[config.mk]
export PLATFORM = ihp-sg13g2
export DESIGN_NAME = regfile_nw2r
export DESIGN_NICKNAME = d
export VERILOG_FILES = /design/src/rtl/regfile_nw2r.sv
export SDC_FILE = /design/constraint.sdc
export NUM_CORES = 1
export LEC_CHECK = 0
export ABC_AREA = 1
export BUFFER_PORTS_ARGS = -buffer_cell sg13g2_buf_1
export CAP_MARGIN = 30
export CORE_ASPECT_RATIO = 1.1
export CORE_MARGIN = 20
export CORE_UTILIZATION = 66
export CTS_CLUSTER_DIAMETER = 50
export DETAILED_ROUTE_END_ITERATION = 10
export GPL_TIMING_DRIVEN = 0
export MAX_ROUTING_LAYER = Metal4
export PLACE_DENSITY = 0.88
export SYNTH_ARGS = -nofsm -noshare
export SYNTH_HDL_FRONTEND = slang
export SYNTH_SLANG_ARGS = --single-unit
[constraint.sdc]
create_clock -name clk -period 2.5 [get_ports clk]
set_clock_uncertainty 0.1 [all_clocks]
set_input_delay 0.125 -clock clk [delete_from_list [all_inputs] [get_ports clk]]
set_output_delay 0.125 -clock clk [all_outputs]
set_load 0.03 [all_outputs]
[src/rtl/regfile_nw2r.sv]
// -----------------------------------------------------------------------------
// regfile_nw2r
//   Parametrised register file: DEPTH = 2**ADDR_W registers of DATA_W bits.
//   One write port with address decode gated by write enable, two independent
//   read ports with registered (1-cycle) outputs and write-first forwarding,
//   and a multi-cycle hardware clear sequencer that zeroes every register.
//
// Ports
//   clk     : single clock, all state changes on the rising edge
//   reset   : synchronous, active-high reset; overrides everything
//   we      : write enable (ignored while the clear sequence runs)
//   wAddr   : write address
//   wData   : write data
//   rAddr0  : read port 0 address
//   rAddr1  : read port 1 address
//   rData0  : read port 0 data, registered
//   rData1  : read port 1 data, registered
//   clr     : start the clear sequence (sampled only when not busy)
//   busy    : high for exactly DEPTH cycles while the clear sequence runs
//
// Optional build macro
//   REGFILE_R0_ZERO_EN : register 0 is hardwired to zero; writes to address 0
//                        are discarded and every read of address 0 returns 0,
//                        including the forwarding path.
// -----------------------------------------------------------------------------
module regfile_nw2r #(
  parameter int DATA_W = 8,
  parameter int ADDR_W = 3
) (
  input  logic              clk,
  input  logic              reset,
  input  logic              we,
  input  logic [ADDR_W-1:0] wAddr,
  input  logic [DATA_W-1:0] wData,
  input  logic [ADDR_W-1:0] rAddr0,
  input  logic [ADDR_W-1:0] rAddr1,
  output logic [DATA_W-1:0] rData0,
  output logic [DATA_W-1:0] rData1,
  input  logic              clr,
  output logic              busy
);

  localparam int DEPTH = 1 << ADDR_W;
  localparam logic [ADDR_W-1:0] LAST_ADDR = ADDR_W'(DEPTH - 1);

  typedef enum logic {
    IDLE,
    CLEAR
  } state_t;

  state_t            state;
  logic [ADDR_W-1:0] clr_cnt;
  logic [DATA_W-1:0] regs [DEPTH];

  // Effective write for this cycle: the external port in IDLE, the clear
  // sweep (address = counter, data = 0) in CLEAR.
  logic              ew;
  logic [ADDR_W-1:0] ea;
  logic [DATA_W-1:0] ed;
  logic [DEPTH-1:0]  wsel;
  logic [DATA_W-1:0] rd0_next;
  logic [DATA_W-1:0] rd1_next;

  // NOTE: every combinational output gets a default at the top of the block so
  // no path leaves it unassigned; otherwise synthesis infers a latch.
  always_comb begin
    ew = we;
    ea = wAddr;
    ed = wData;
    if (state == CLEAR) begin
      ew = 1'b1;
      ea = clr_cnt;
      ed = '0;
    end
  end

  // One-hot write select: decode(ea) gated by ew.
  always_comb begin
    wsel = '0;
    if (ew) wsel[ea] = 1'b1;
`ifdef REGFILE_R0_ZERO_EN
    wsel[0] = 1'b0;
`endif
  end

  // Write-first read mux: a read of the address being written this cycle
  // returns the incoming data rather than the stale register contents.
  function automatic logic [DATA_W-1:0] read_mux(input logic [ADDR_W-1:0] ra);
    logic [DATA_W-1:0] val;
    val = (ew && (ea == ra)) ? ed : regs[ra];
`ifdef REGFILE_R0_ZERO_EN
    if (ra == '0) val = '0;
`endif
    return val;
  endfunction

  always_comb begin
    rd0_next = read_mux(rAddr0);
    rd1_next = read_mux(rAddr1);
  end

  // NOTE: sequential state uses non-blocking assignments only, so every
  // register samples the pre-edge values regardless of statement order.
  always_ff @(posedge clk) begin
    if (reset) begin
      // NOTE: the storage array is reset explicitly because the block's
      // contract is that every register reads 0 after reset; most memories
      // are left unreset and would not carry this loop.
      for (int i = 0; i < DEPTH; i++) regs[i] <= '0;
      rData0  <= '0;
      rData1  <= '0;
      busy    <= 1'b0;
      clr_cnt <= '0;
      state   <= IDLE;
    end else begin
      for (int i = 0; i < DEPTH; i++) begin
        if (wsel[i]) regs[i] <= ed;
      end
      rData0 <= rd0_next;
      rData1 <= rd1_next;

      case (state)
        IDLE: begin
          // A we in the same cycle as clr is still performed above; the sweep
          // then overwrites it.
          if (clr) begin
            state   <= CLEAR;
            busy    <= 1'b1;
            clr_cnt <= '0;
          end
        end
        CLEAR: begin
          // clr is not examined here, so it can neither restart nor extend
          // the sweep.
          if (clr_cnt == LAST_ADDR) begin
            state   <= IDLE;
            busy    <= 1'b0;
            clr_cnt <= '0;
          end else begin
            clr_cnt <= clr_cnt + ADDR_W'(1);
          end
        end
        default: begin
          state <= IDLE;
          busy  <= 1'b0;
        end
      endcase
    end
  end

endmodule

==> impl_results.md, run 1 <==
* Number of port buffers at 30
* Post-synthesis instance total at 732
* RSZ-0062 raised after global routing: no
* Post-placement setup slack at 795 ps
* Detailed-route DRC error count at 0
* Wire length of the first global-routing pass at ~35 mm
* Sw Share at 21.6%
* Number of flip-flops and latches in the synthesized netlist at between 80 and 90
* Final Critical Period at 1770 ps
* Global-route usage over all layers at 16.6%
* Routability Congestion at 0.634
* Initial DRT Pass Iterations at 5
* Hold wc startpoint: rAddr1[2]
* Fraction of layout instances using a drive strength above 1 at 9.74%
* Hold Crit Class: in -> reg
* Worst setup SP type: flip-flop
* Setup_tns at 0 ps
* Horizontal die dimension at 154 um
* Average footprint of a synthesized cell at roughly 13 um^2
* Terminating pin of the worst hold path: rData1[2]
* Peak Freq at 0.564 GHz
* Reg2Reg Depth at 11
* Kind of capture point of the worst setup path: flip-flop
* Antenna violations before repair at 0
* DRC violation total after the first TritonRoute iteration at 473
* Deepest level of the CTS H-tree at 4
* Remaining number of nets flagged by the antenna check after routing at 0
* Maximum fanout encountered on the critical timing path at 8
* Die area at 25500 um^2
* R2R Path Start: state
* Max-slew violations at 0
* Final number of setup-violating endpoints at 0
* Slew headroom at 82.9%
* Largest net degree at the start of global routing at 17
* Share of power burned in combinational logic at between 10% and 20%
* Clock transition time at the flip-flop clock pins of the worst setup and hold paths at 40 ps
* Register area share after synthesis at 44.0%
* Transition time at the pin with the least slew margin at ~430 ps
* Mean routed wirelength per cell at 24.6 um
* Number of global-route vias before repair at 5114
* Design area at 11100 um^2
* Clock Tree Buf Depth at 2
* Area of the mapped netlist at 9470 um^2
* CP arrival at about 1900 ps
* Violated checks: fanout limit
* Cells along the critical path: buf_16 -> buf_1 -> nand2_2 -> nand2_2 -> inv_1 -> nor2_1 -> a21oi_2 -> inv_4 -> buf_1 -> nand2_1 -> o21ai_1
* Final Routed Wirelength at 22.5 mm
* Final Cycle Share at 71.0%
* Avg Vias per Cell at around 5.9
* Result of the run: finished, violations left
* Total grt overflow at 0
* Final Util at roughly four fifths
* Unique cell type count in the Yosys netlist at 26
* Area grow syn2layout at 16.9%
* Die H at between 150 and 200 um
* Hold Fails Final Rpt at 0
* Clock network fraction of total power at 26.4%
* Sequential cell fraction of total power at between 60% and 70%
* Worst voltage drop across the vdd grid at 5.86 mV
* Cell-internal power at 0.00258 W
* Net switching power figure at 0.000710 W
* Number of buffers inserted during clock tree synthesis at 17
* Number of warning messages in the yosys log at 1
* Number of clock sinks at between 80 and 90
* Slack of the worst reg-to-reg path at just over 700 ps
* Number of max-fanout violations in the final report at 1
* Critical path type: reg -> reg
* Worst hold path depth at 6
* Initial core utilization at between 60% and 70%
* Count of max-cap constraint violations at 0
* Clock Root Buffer: sg13g2_buf_4
* Overall power of the completed layout at around 0.0033 W
* Number of buffers and inverters on the critical path at 5
* Critical path's largest stage delay at 220 ps
* Latest clock arrival within the worst-skew pair at about 340 ps
* Worst EP required at 2600 ps
* Final layout net count at approximately 930
* Post-detailed-placement half-perimeter wirelength at approximately 18 mm
* # fillers at 594
* Antenna diodes at 0
* Clock tree from TritonCTS: built
* End of the worst register-to-register path: regs[6][5]
* Area after detailed placement at 10600 um^2
* Number of rows in the core area at 32
* Tap cell count at 0
* Num ports at 38
* Detailed-route via count at 5399
* Core area at 13800 um^2
* Top Family by Delay on Critical Path: buffers and inverters
* Power density over cell area at 298 nW/um^2
* Worst-path cell with the longest stage delay: sg13g2_dfrbpq_1
* Static leakage at 227 nW
* Post-route worst setup slack at roughly 730 ps
[state kept, by name, summed over array words and instances, names as in the netlist]
name,cells
clr_cnt,3
rData0,8
busy,1
rData1,8
state,1
regs,64
[layer usage]
| metal | up-vias | wire length [um] | GRT usage (%) |
|---|---|---|---|
| Metal1 | 2654 | - | - |
| Metal4 | 0 | 2790 | 2.19 |
| Metal3 | 385 | 9620 | 18.0 |
| Metal5 | - | 0 | - |
| Metal2 | 2360 | 10100 | 29.4 |
[worst register-to-register path, stage by stage, from the launching register on]
cell and delay (ps):
sg13g2_dfrbpq_1 220, sg13g2_buf_16 90, sg13g2_buf_1 180, sg13g2_nand2_2 150, sg13g2_nand2_2 110, sg13g2_inv_1 60
sg13g2_nor2_1 150, sg13g2_a21oi_2 200, sg13g2_inv_4 60, sg13g2_buf_1 170, sg13g2_nand2_1 90, sg13g2_o21ai_1 50
[power by group through the flow]
| stage | logic, W | clock network (W) | registers [W] |
|---|---|---|---|
| floorplan | 0.000274 | 0 | 0.00201 |
| global placement | 0.000399 | 0 | 0.00199 |
| detailed placement | 0.000428 | 0 | 0.00200 |
| CTS | 0.000433 | 0.000880 | 0.00198 |
| global route | 0.000484 | 0.000932 | 0.00198 |
| finish | 0.000446 | 0.000870 | 0.00198 |
[how the worst max path moves through the flow]
| stage | startpoint | to | slack [ps] | depth (start not counted) |
|---|---|---|---|---|
| after detailed placement | state | regs[7][7] | 790 | 11 |
| final | state | regs[6][5] | 730 | 11 |
| after global routing | state | regs[6][5] | 650 | 11 |
| after floorplan | state | rData1[0] | 1360 | 10 |
| after global placement | state | regs[3][4] | 1160 | 7 |
| after CTS | state | regs[7][7] | 780 | 11 |
[cell type report]
type                    instances  area, um^2  share of cell area [%]
multi-input cells             539        4510                    40.8
flip-flops and latches         85        4160                    37.6
tie cells                      85         617                    5.57
repair buffers                 70         535                    4.84
plain buffers                  40         394                    3.56
inverters                      67         394                    3.56
clock buffers                  17         392                    3.54
clock inverters                11        59.9                   0.541
[placed cells by master (no fill, tap or decap), types with 4 or more instances in the layout]
master,n
sg13g2_inv_1,72
sg13g2_nand3_1,99
sg13g2_dfrbpq_1,85
sg13g2_buf_2,20
sg13g2_nor2b_2,14
sg13g2_a21o_1,4
sg13g2_buf_1,82
sg13g2_nor2b_1,17
sg13g2_buf_8,16
sg13g2_tiehi,85
sg13g2_o21ai_1,75
sg13g2_nand2_2,19
sg13g2_nor2_2,4
sg13g2_nand2_1,261
sg13g2_buf_4,5
sg13g2_a21oi_1,8
sg13g2_nor2_1,26
sg13g2_and2_1,4
[cell usage after synthesis]
cell type          n  area share [%]
sg13g2_inv_4       2            0.23
sg13g2_nor2_2      4            0.46
sg13g2_nand2_2    19             2.2
sg13g2_dfrbpq_1   85              44
sg13g2_a21oi_2     3            0.46
sg13g2_tiehi       1           0.077
sg13g2_xnor2_1     2            0.31
sg13g2_nor2_1     26             2.0
sg13g2_o21ai_1    75             7.2
sg13g2_nor3_1      1           0.096
sg13g2_nor2b_2    14             1.9
sg13g2_nand3_1    99             9.5
sg13g2_nand2b_1    1           0.096
sg13g2_and2_1      4            0.38
sg13g2_a21o_1      4            0.54
sg13g2_buf_4       4            0.61
sg13g2_nand2_1   261              20
sg13g2_inv_8       1            0.19
sg13g2_buf_2      20             1.9
sg13g2_buf_16      1            0.48
sg13g2_buf_1      15             1.1
sg13g2_a21oi_1     8            0.77
sg13g2_nor3_2      1            0.17
sg13g2_inv_1      61             3.5
sg13g2_nor2b_1    17             1.6
sg13g2_inv_2       3            0.23
[stage by stage]
step / instances / hold slack, ps
after floorplan: 816 / 143
after global placement: 846 / 191
after detailed placement: 883 / 191
after CTS: 914 / 1.17
after global routing: 914 / 4.28
final: 914 / 9.77
[what timing repair did]
action | in CTS | in global routing
hold buffers | 3 | 0
resized for setup | 0 | 0
setup buffers | 0 | 0
endpoints found under the hold margin | 9 | 0
[kinds of logic (layout without fill, tap and decap cells)]
group / after synthesis / after routing / share of synthesized area, %
buffers and inverters: 107 / 205 / 8.32
XOR/XNOR: 2 / 2 / 0.307
AND/OR/NAND/NOR: 447 / 447 / 38.4
AO/OA/AOI/OAI: 90 / 90 / 8.95
other: 1 / 85 / 0.0766
flip-flops: 85 / 85 / 44.0
No activity file was read; power rests on OpenSTA's default activity.
==> inputs of run 2 (changes only) <==
- CORE_UTILIZATION: 66 -> 61
- PLACE_DENSITY: 0.88 -> 0.82
- clock period: 2.5 -> 1.8 ns (I/O delays scaled with it)
==> run 2 against run 1 <==
Net effect:
- the flow finishes with violations (hold timing, fanout limit)
- clock-buffer cell count stayed put
- routed wire length decreased by 0.72%
- register-to-register slack worse by 630 ps
- worst hold slack worse by 16 ps
- sequential cell count did not move
- critical path depth fell by 2
- total power rose by 39%
- clock power up 39%
- critical endpoint is now regs[5][4]
- first-iteration DRC count rose by 0.85%
==> impl_results.md, run 2 (synthesis gave the netlist of run 1 again) <==
* Final layout net count at 929 (was 926)
* Die H at 171 um (was 166 um)
* Number of global-route vias before repair at 5144 (was 5114)
* Most frequent standard cell in the layout excluding fill and tap cells: sg13g2_nand2_1 (unchanged)
* Largest registers ranked by flip-flop count: regs: 64 flops, rData0: 8 flops, rData1: 8 flops (unchanged)
* Latest clock arrival within the worst-skew pair at 340 ps (about the same)
* Worst voltage drop across the vdd grid at 9.13 mV (was 5.86 mV)
* Reg2Reg Depth at 9 (was 11)
* Horizontal die dimension at 159 um (was 154 um)
* Power density over cell area at 411 nW/um^2 (was 298 nW/um^2)
* Final Cycle Share at 94.6% (was 71.0%)
* Wire length of the first global-routing pass at 34.6 mm (about the same)
* Number of max-fanout violations in the final report at 1 (unchanged)
* Final number of setup-violating endpoints at 0 (unchanged)
* Post-detailed-placement half-perimeter wirelength at 17.5 mm (was 17.8 mm)
* Maximum fanout encountered on the critical timing path at 8 (unchanged)
* Worst EP required at 1900 ps (was 2600 ps)
* Top Family by Delay on Critical Path: buffers and inverters (unchanged)
* Inst Count DP at 883 (unchanged)
* Top register by number of flip-flops: regs (unchanged)
* Transition time at the pin with the least slew margin at 461 ps (was 428 ps)
* Clock Root Buffer: sg13g2_buf_4 (unchanged)
* End of the worst register-to-register path: regs[5][4] (was regs[6][5])
* Largest net degree at the start of global routing at 17 (unchanged)
* Worst-path cell with the longest stage delay: sg13g2_nand2_1 (was sg13g2_dfrbpq_1)
* Antenna violations before repair at 0 (unchanged)
* Peak Freq at 0.588 GHz (was 0.564 GHz)
* Final hold slack at -6.72 ps (was 9.77 ps)
* Routed Metal4 length at 2.47 mm (was 2.79 mm)
* Clock Tree Buf Depth at 2 (unchanged)
* Core area at 14800 um^2 (was 13800 um^2)
* Die area at 27100 um^2 (was 25500 um^2)
* Overall power of the completed layout at 0.00457 W (was 0.00329 W)
* Hold wc startpoint: wData[2] (was rAddr1[2])
* DRC violation total after the first TritonRoute iteration at 477 (was 473)
* Max FFs per register at 64 (unchanged)
* Hold Crit Class: in -> reg (unchanged)
* Number of rows in the core area at 33 (was 32)
* Routability Congestion at 0.659 (was 0.634)
* Static leakage at 280 nW (was 227 nW)
* Clock transition time at the flip-flop clock pins of the worst setup and hold paths at 40 ps (about the same)
* Detailed-route DRC error count at 0 (unchanged)
* Violated checks: hold timing, fanout limit (was fanout limit)
* Total grt overflow at 0 (unchanged)
* Result of the run: finished, violations left (unchanged)
* Number of port buffers at 30 (unchanged)
* Critical path's largest stage delay at 440 ps (was 220 ps)
* Detailed-route via count at 5413 (was 5399)
* Non-filler cells, final at 917 (was 914)
* Deepest level of the CTS H-tree at 4 (unchanged)
* Area grow syn2layout at 17.5% (was 16.9%)
* Critical path type: reg -> reg (unchanged)
* Slack of the worst reg-to-reg path at 100 ps (was 730 ps)
* Global-route usage over all layers at 16.0% (was 16.6%)
* Cells along the critical path: buf_16 -> buf_2 -> inv_8 -> buf_2 -> buf_1 -> nand2_1 -> inv_1 -> nand2_1 -> o21ai_1 (was buf_16 -> buf_1 -> nand2_2 -> nand2_2 -> inv_1 -> nor2_1 -> a21oi_2 -> inv_4 -> buf_1 -> nand2_1 -> o21ai_1)
* Number of clock sinks at 85 (unchanged)
* Antenna diodes at 0 (unchanged)
* Most frequent cells in the layout: 259 x sg13g2_nand2_1, 99 x sg13g2_nand3_1, 85 x sg13g2_dfrbpq_1, 85 x sg13g2_tiehi, 80 x sg13g2_buf_1 (was 261 x sg13g2_nand2_1, 99 x sg13g2_nand3_1, 85 x sg13g2_dfrbpq_1, 85 x sg13g2_tiehi, 82 x sg13g2_buf_1)
* Mean routed wirelength per cell at 24.4 um (was 24.6 um)
* Avg Vias per Cell at 5.90 (was 5.91)
* Clock tree from TritonCTS: built (unchanged)
* Number of buffers and inverters on the critical path at 6 (was 5)
* CP arrival at 1810 ps (was 1880 ps)
* Kind of capture point of the worst setup path: flip-flop (unchanged)
* Worst setup SP type: flip-flop (unchanged)
* Terminating pin of the worst hold path: regs[0][2] (was rData1[2])
* Count of max-cap constraint violations at 0 (unchanged)
* Final Critical Period at 1700 ps (was 1770 ps)
* RSZ-0062 raised after global routing: no (unchanged)
* Remaining number of nets flagged by the antenna check after routing at 0 (unchanged)
* Wl on Metal2 at 10.3 mm (was 10.1 mm)
* Slew headroom at 81.6% (was 82.9%)
* R2R Path Start: state (unchanged)
* Initial DRT Pass Iterations at 6 (was 5)
* Number of buffers inserted during clock tree synthesis at 17 (unchanged)
* Initial core utilization at 64.0% (was 68.8%)
* Worst hold path depth at 3 (was 6)
* Tap cell count at 0 (unchanged)
* Hold Fails Final Rpt at 1 (was 0)
* Setup_tns at 0 ps (unchanged)
* Num ports at 38 (unchanged)
* Final Routed Wirelength at 22.3 mm (was 22.5 mm)
* Max-slew violations at 0 (unchanged)
* Fraction of layout instances using a drive strength above 1 at 10.1% (was 9.74%)
* Total length of routed Metal3 wires at 9.58 mm (was 9.62 mm)
* Number of setup buffers added after CTS at 0 (unchanged)
==> run 2: stage by stage <==
stage                     setup slack, ps  utilization, %  hold slack, ps  instance area, um^2
after floorplan                       660               -             108                10100
after global placement                472            69.6             190                10300
after detailed placement             18.5            71.4             194                10600
after CTS                            91.8            75.1            1.59                11100
after global routing                 4.79            75.2            12.7                11100
final                                98.1            75.2           -6.72                11100
==> run 2: final cells by class <==
| type | instances | area [um^2] |
|---|---|---|
| multi-input cells | 539 | 4520 |
| repair buffers | 73 | 588 |
| inverters | 67 | 394 |
| clock buffers | 17 | 392 |
| flip-flops and latches | 85 | 4160 |
| tie cells | 85 | 617 |
| fillers | 719 | 3660 |
| clock inverters | 11 | 59.9 |
| plain buffers | 40 | 394 |
==> run 2: how the worst max path moves through the flow <==
stage | from | endpoint | slack [ps] | cells after the start
after CTS | state | rData1[3] | 90 | 13
after global routing | state | regs[5][4] | 5 | 9
final | state | regs[5][4] | 100 | 9
after global placement | state | regs[5][1] | 470 | 7
after detailed placement | state | rData1[3] | 20 | 11
after floorplan | state | rData1[0] | 660 | 10
==> run 2: worst register-to-register path: cells and delay by family (launching register included) <==
kind	cells	stage delay (ps)
compound gates	1	50
flops	1	210
simple gates	2	520
buf+inv	6	690
==> run 2: timing repair <==
item | CTS | global route
resized for setup | 2 | 2
hold endpoints to repair | 14 | 3
pin swaps | 0 | 1
hold buffers | 5 | 1
setup endpoints to repair | 2 | 9
==> run 2: metal layers <==
| layer | track usage (%) | vias up | part of all wire, % |
|---|---|---|---|
| Metal1 | - | 2655 | - |
| Metal2 | 29.5 | 2417 | 46 |
| Metal3 | 16.7 | 341 | 43 |
| Metal4 | 1.41 | 0 | 11 |
| Metal5 | - | - | 0 |
==> run 2: report_power, final <==
group	total, W	switching (W)	internal [W]
clock network	0.00121	0.000518	0.000689
registers	0.00275	0.0000495	0.00270
logic	0.000619	0.000412	0.000206
total	0.00457	0.000979	0.00359
==> inputs of run 3 (changes only) <==
- CORE_UTILIZATION: 61 -> 62
- CTS_BUF_LIST: unset -> sg13g2_buf_8
- PLACE_DENSITY: 0.82 -> 0.84
- SKIP_CTS_REPAIR_TIMING: unset -> 1
==> run 3 against run 2 <==
Net effect:
- the flow finishes with violations (fanout limit)
- sequential share of layout area is 0.086 points higher
- die area is 1.2% lower
- worst hold slack better by 27 ps
- critical path depth is 2 higher
- routed wire length is 1.1% higher
- clock power hardly changed
- core utilization is 0.44 points higher
- critical path type unchanged
- critical endpoint is now regs[7][5]
- largest power group unchanged
- highest routed layer unchanged
==> impl_results.md, run 3 (synthesis gave the netlist of run 1 again) <==
* Wire length of the first global-routing pass at 34.6 mm (unchanged)
* Worst hold path depth at 4 (was 3)
* Remaining number of nets flagged by the antenna check after routing at 0 (unchanged)
* Total length of routed Metal3 wires at 9.94 mm (was 9.58 mm)
* Power density over cell area at 413 nW/um^2 (was 411 nW/um^2)
* Antenna diodes at 0 (unchanged)
* Number of max-fanout violations in the final report at 1 (unchanged)
* Design area at 11100 um^2 (about the same)
* Fraction of layout instances using a drive strength above 1 at 10.1% (about the same)
* Area grow syn2layout at 17.2% (was 17.5%)
* DRC violation total after the first TritonRoute iteration at 569 (was 477)
* Overall power of the completed layout at 0.00459 W (was 0.00457 W)
* Die H at 170 um (was 171 um)
* Final number of setup-violating endpoints at 0 (unchanged)
* Clock tree from TritonCTS: built (unchanged)
* Clock Tree Buf Depth at 2 (unchanged)
* Hold wc startpoint: reset (was wData[2])
* Clock transition time at the flip-flop clock pins of the worst setup and hold paths at 30 ps (was 40 ps)
* Critical path type: reg -> reg (unchanged)
* Core area at 14700 um^2 (was 14800 um^2)
* Worst EP required at 1790 ps (was 1900 ps)
* R2R Path Start: state (unchanged)
* RSZ-0062 raised after global routing: no (unchanged)
* Violated checks: fanout limit (was hold timing, fanout limit)
* Routability Congestion at 0.676 (was 0.659)
* Detailed-route DRC error count at 0 (unchanged)
* Initial core utilization at 64.6% (was 64.0%)
* Static leakage at 278 nW (was 280 nW)
* Slew headroom at 83.7% (was 81.6%)
* Transition time at the pin with the least slew margin at 409 ps (was 461 ps)
* Total grt overflow at 0 (unchanged)
* Top register by number of flip-flops: regs (unchanged)
* Number of global-route vias before repair at 5103 (was 5144)
* Number of buffers inserted during clock tree synthesis at 17 (unchanged)
* End of the worst register-to-register path: regs[7][5] (was regs[5][4])
* Avg Vias per Cell at 5.98 (was 5.90)
* Kind of capture point of the worst setup path: flip-flop (unchanged)
* Reg2Reg Depth at 11 (was 9)
* Tap cell count at 0 (unchanged)
* Sw Share at 21.3% (was 21.4%)
* Post-detailed-placement half-perimeter wirelength at 17.7 mm (was 17.5 mm)
* Cell-internal power at 0.00361 W (was 0.00359 W)
* Clock Root Buffer: sg13g2_buf_8 (was sg13g2_buf_4)
* Initial DRT Pass Iterations at 5 (was 6)
* Number of rows in the core area at 33 (unchanged)
* Number of port buffers at 30 (unchanged)
* Global-route usage over all layers at 16.2% (was 16.0%)
* Horizontal die dimension at 158 um (was 159 um)
* Maximum fanout encountered on the critical timing path at 8 (unchanged)
* Wl on Metal2 at 10.2 mm (was 10.3 mm)
* # fillers at 690 (was 719)
* Largest net degree at the start of global routing at 17 (unchanged)
* Max FFs per register at 64 (unchanged)
* Net switching power figure at 0.000979 W (about the same)
* Max-slew violations at 0 (unchanged)
* Number of clock sinks at 85 (unchanged)
* Deepest level of the CTS H-tree at 4 (unchanged)
* Final Critical Period at 1640 ps (was 1700 ps)
* CP arrival at 1630 ps (was 1810 ps)
* Peak Freq at 0.608 GHz (was 0.588 GHz)
* Terminating pin of the worst hold path: regs[6][3] (was regs[0][2])
* Clock network fraction of total power at 26.5% (was 26.4%)
* Final Util at 75.7% (was 75.2%)
* Slack of the worst reg-to-reg path at 160 ps (was 100 ps)
* Die area at 26800 um^2 (was 27100 um^2)
* Worst Setup SP: state (unchanged)
* Mean routed wirelength per cell at 24.6 um (was 24.4 um)
* Antenna violations before repair at 0 (unchanged)
* Largest registers ranked by flip-flop count: regs: 64 flops, rData0: 8 flops, rData1: 8 flops (unchanged)
* Area after detailed placement at 10600 um^2 (unchanged)
* Hold Fails Final Rpt at 0 (was 1)
* Sequential cell fraction of total power at 59.9% (was 60.1%)
* Worst voltage drop across the vdd grid at 15.1 mV (was 9.13 mV)
* Final Routed Wirelength at 22.6 mm (was 22.3 mm)
* Result of the run: finished, violations left (unchanged)
* Most frequent standard cell in the layout excluding fill and tap cells: sg13g2_nand2_1 (unchanged)
* Worst setup SP type: flip-flop (unchanged)
* Hold Crit Class: in -> reg (unchanged)
* Count of max-cap constraint violations at 0 (unchanged)
* Share of power burned in combinational logic at 13.6% (was 13.5%)
* Routed Metal4 length at 2.48 mm (was 2.47 mm)
* Setup_tns at 0 ps (unchanged)
* Num ports at 38 (unchanged)
* Final Cycle Share at 91.3% (was 94.6%)
* Most frequent cells in the layout: 260 x sg13g2_nand2_1, 99 x sg13g2_nand3_1, 85 x sg13g2_buf_1, 85 x sg13g2_dfrbpq_1, 85 x sg13g2_tiehi (was 259 x sg13g2_nand2_1, 99 x sg13g2_nand3_1, 85 x sg13g2_dfrbpq_1, 85 x sg13g2_tiehi, 80 x sg13g2_buf_1)
* Latest clock arrival within the worst-skew pair at 230 ps (was 340 ps)
* Detailed-route via count at 5489 (was 5413)
* Final layout net count at 930 (was 929)
[run 3: cell count changes in the layout (fill, tap and decap cells not counted), sizes merged]
cell         previous run  this run
buf                   124       130
dlygate4sd3             6         1
[run 3: power by group through the flow]
| stage | registers (W) | logic [W] | clock network [W] |
|---|---|---|---|
| after detailed placement | 0.00277 | 0.000597 | 0 |
| final | 0.00275 | 0.000626 | 0.00121 |
| after global routing | 0.00275 | 0.000685 | 0.00130 |
| after CTS | 0.00275 | 0.000601 | 0.00123 |
| after global placement | 0.00277 | 0.000555 | 0 |
| after floorplan | 0.00279 | 0.000380 | 0 |
[run 3: worst max-delay path, stage by stage, from the launching register on]
cell	delay, ps
sg13g2_dfrbpq_1	210
sg13g2_buf_16	90
sg13g2_buf_4	120
sg13g2_nand2_2	110
sg13g2_nand2_2	100
sg13g2_inv_1	60
sg13g2_nor2_1	150
sg13g2_a21oi_2	190
sg13g2_inv_4	60
sg13g2_buf_1	170
sg13g2_nand2_1	90
sg13g2_o21ai_1	60
[run 3: worst max-delay path by stage]
stage | slack, ps | end | cells after the start
global route | 40 | rData1[0] | 14
detailed placement | 30 | rData1[0] | 14
CTS | 10 | rData1[0] | 14
floorplan | 660 | rData1[0] | 10
finish | 160 | regs[7][5] | 11
global placement | 450 | regs[3][5] | 7
[run 3: per-stage QoR]
| step | setup slack [ps] | cells | hold WS (ps) |
|---|---|---|---|
| global placement | 455 | 846 | 193 |
| finish | 156 | 918 | 20.4 |
| floorplan | 660 | 816 | 108 |
| detailed placement | 31.8 | 883 | 194 |
| CTS | 12.0 | 911 | -36.4 |
| global route | 39.5 | 918 | 24.7 |
[run 3: area by class of cell]
cell class | instances | area (um^2) | share of cell area, %
Clock buffer | 17 | 401 | 3.61
Tie cell | 85 | 617 | 5.56
Sequential cell | 85 | 4160 | 37.5
Inverter | 67 | 394 | 3.55
Timing Repair Buffer | 74 | 557 | 5.02
Buffer | 40 | 394 | 3.55
Multi-Input combinational cell | 539 | 4510 | 40.7
Clock inverter | 11 | 59.9 | 0.539
[run 3: per-layer routing]
layer	GRT usage [%]	share of wire, %
Metal2	29.4	45
Metal3	18.0	44
Metal4	0.710	11
Metal5	-	0
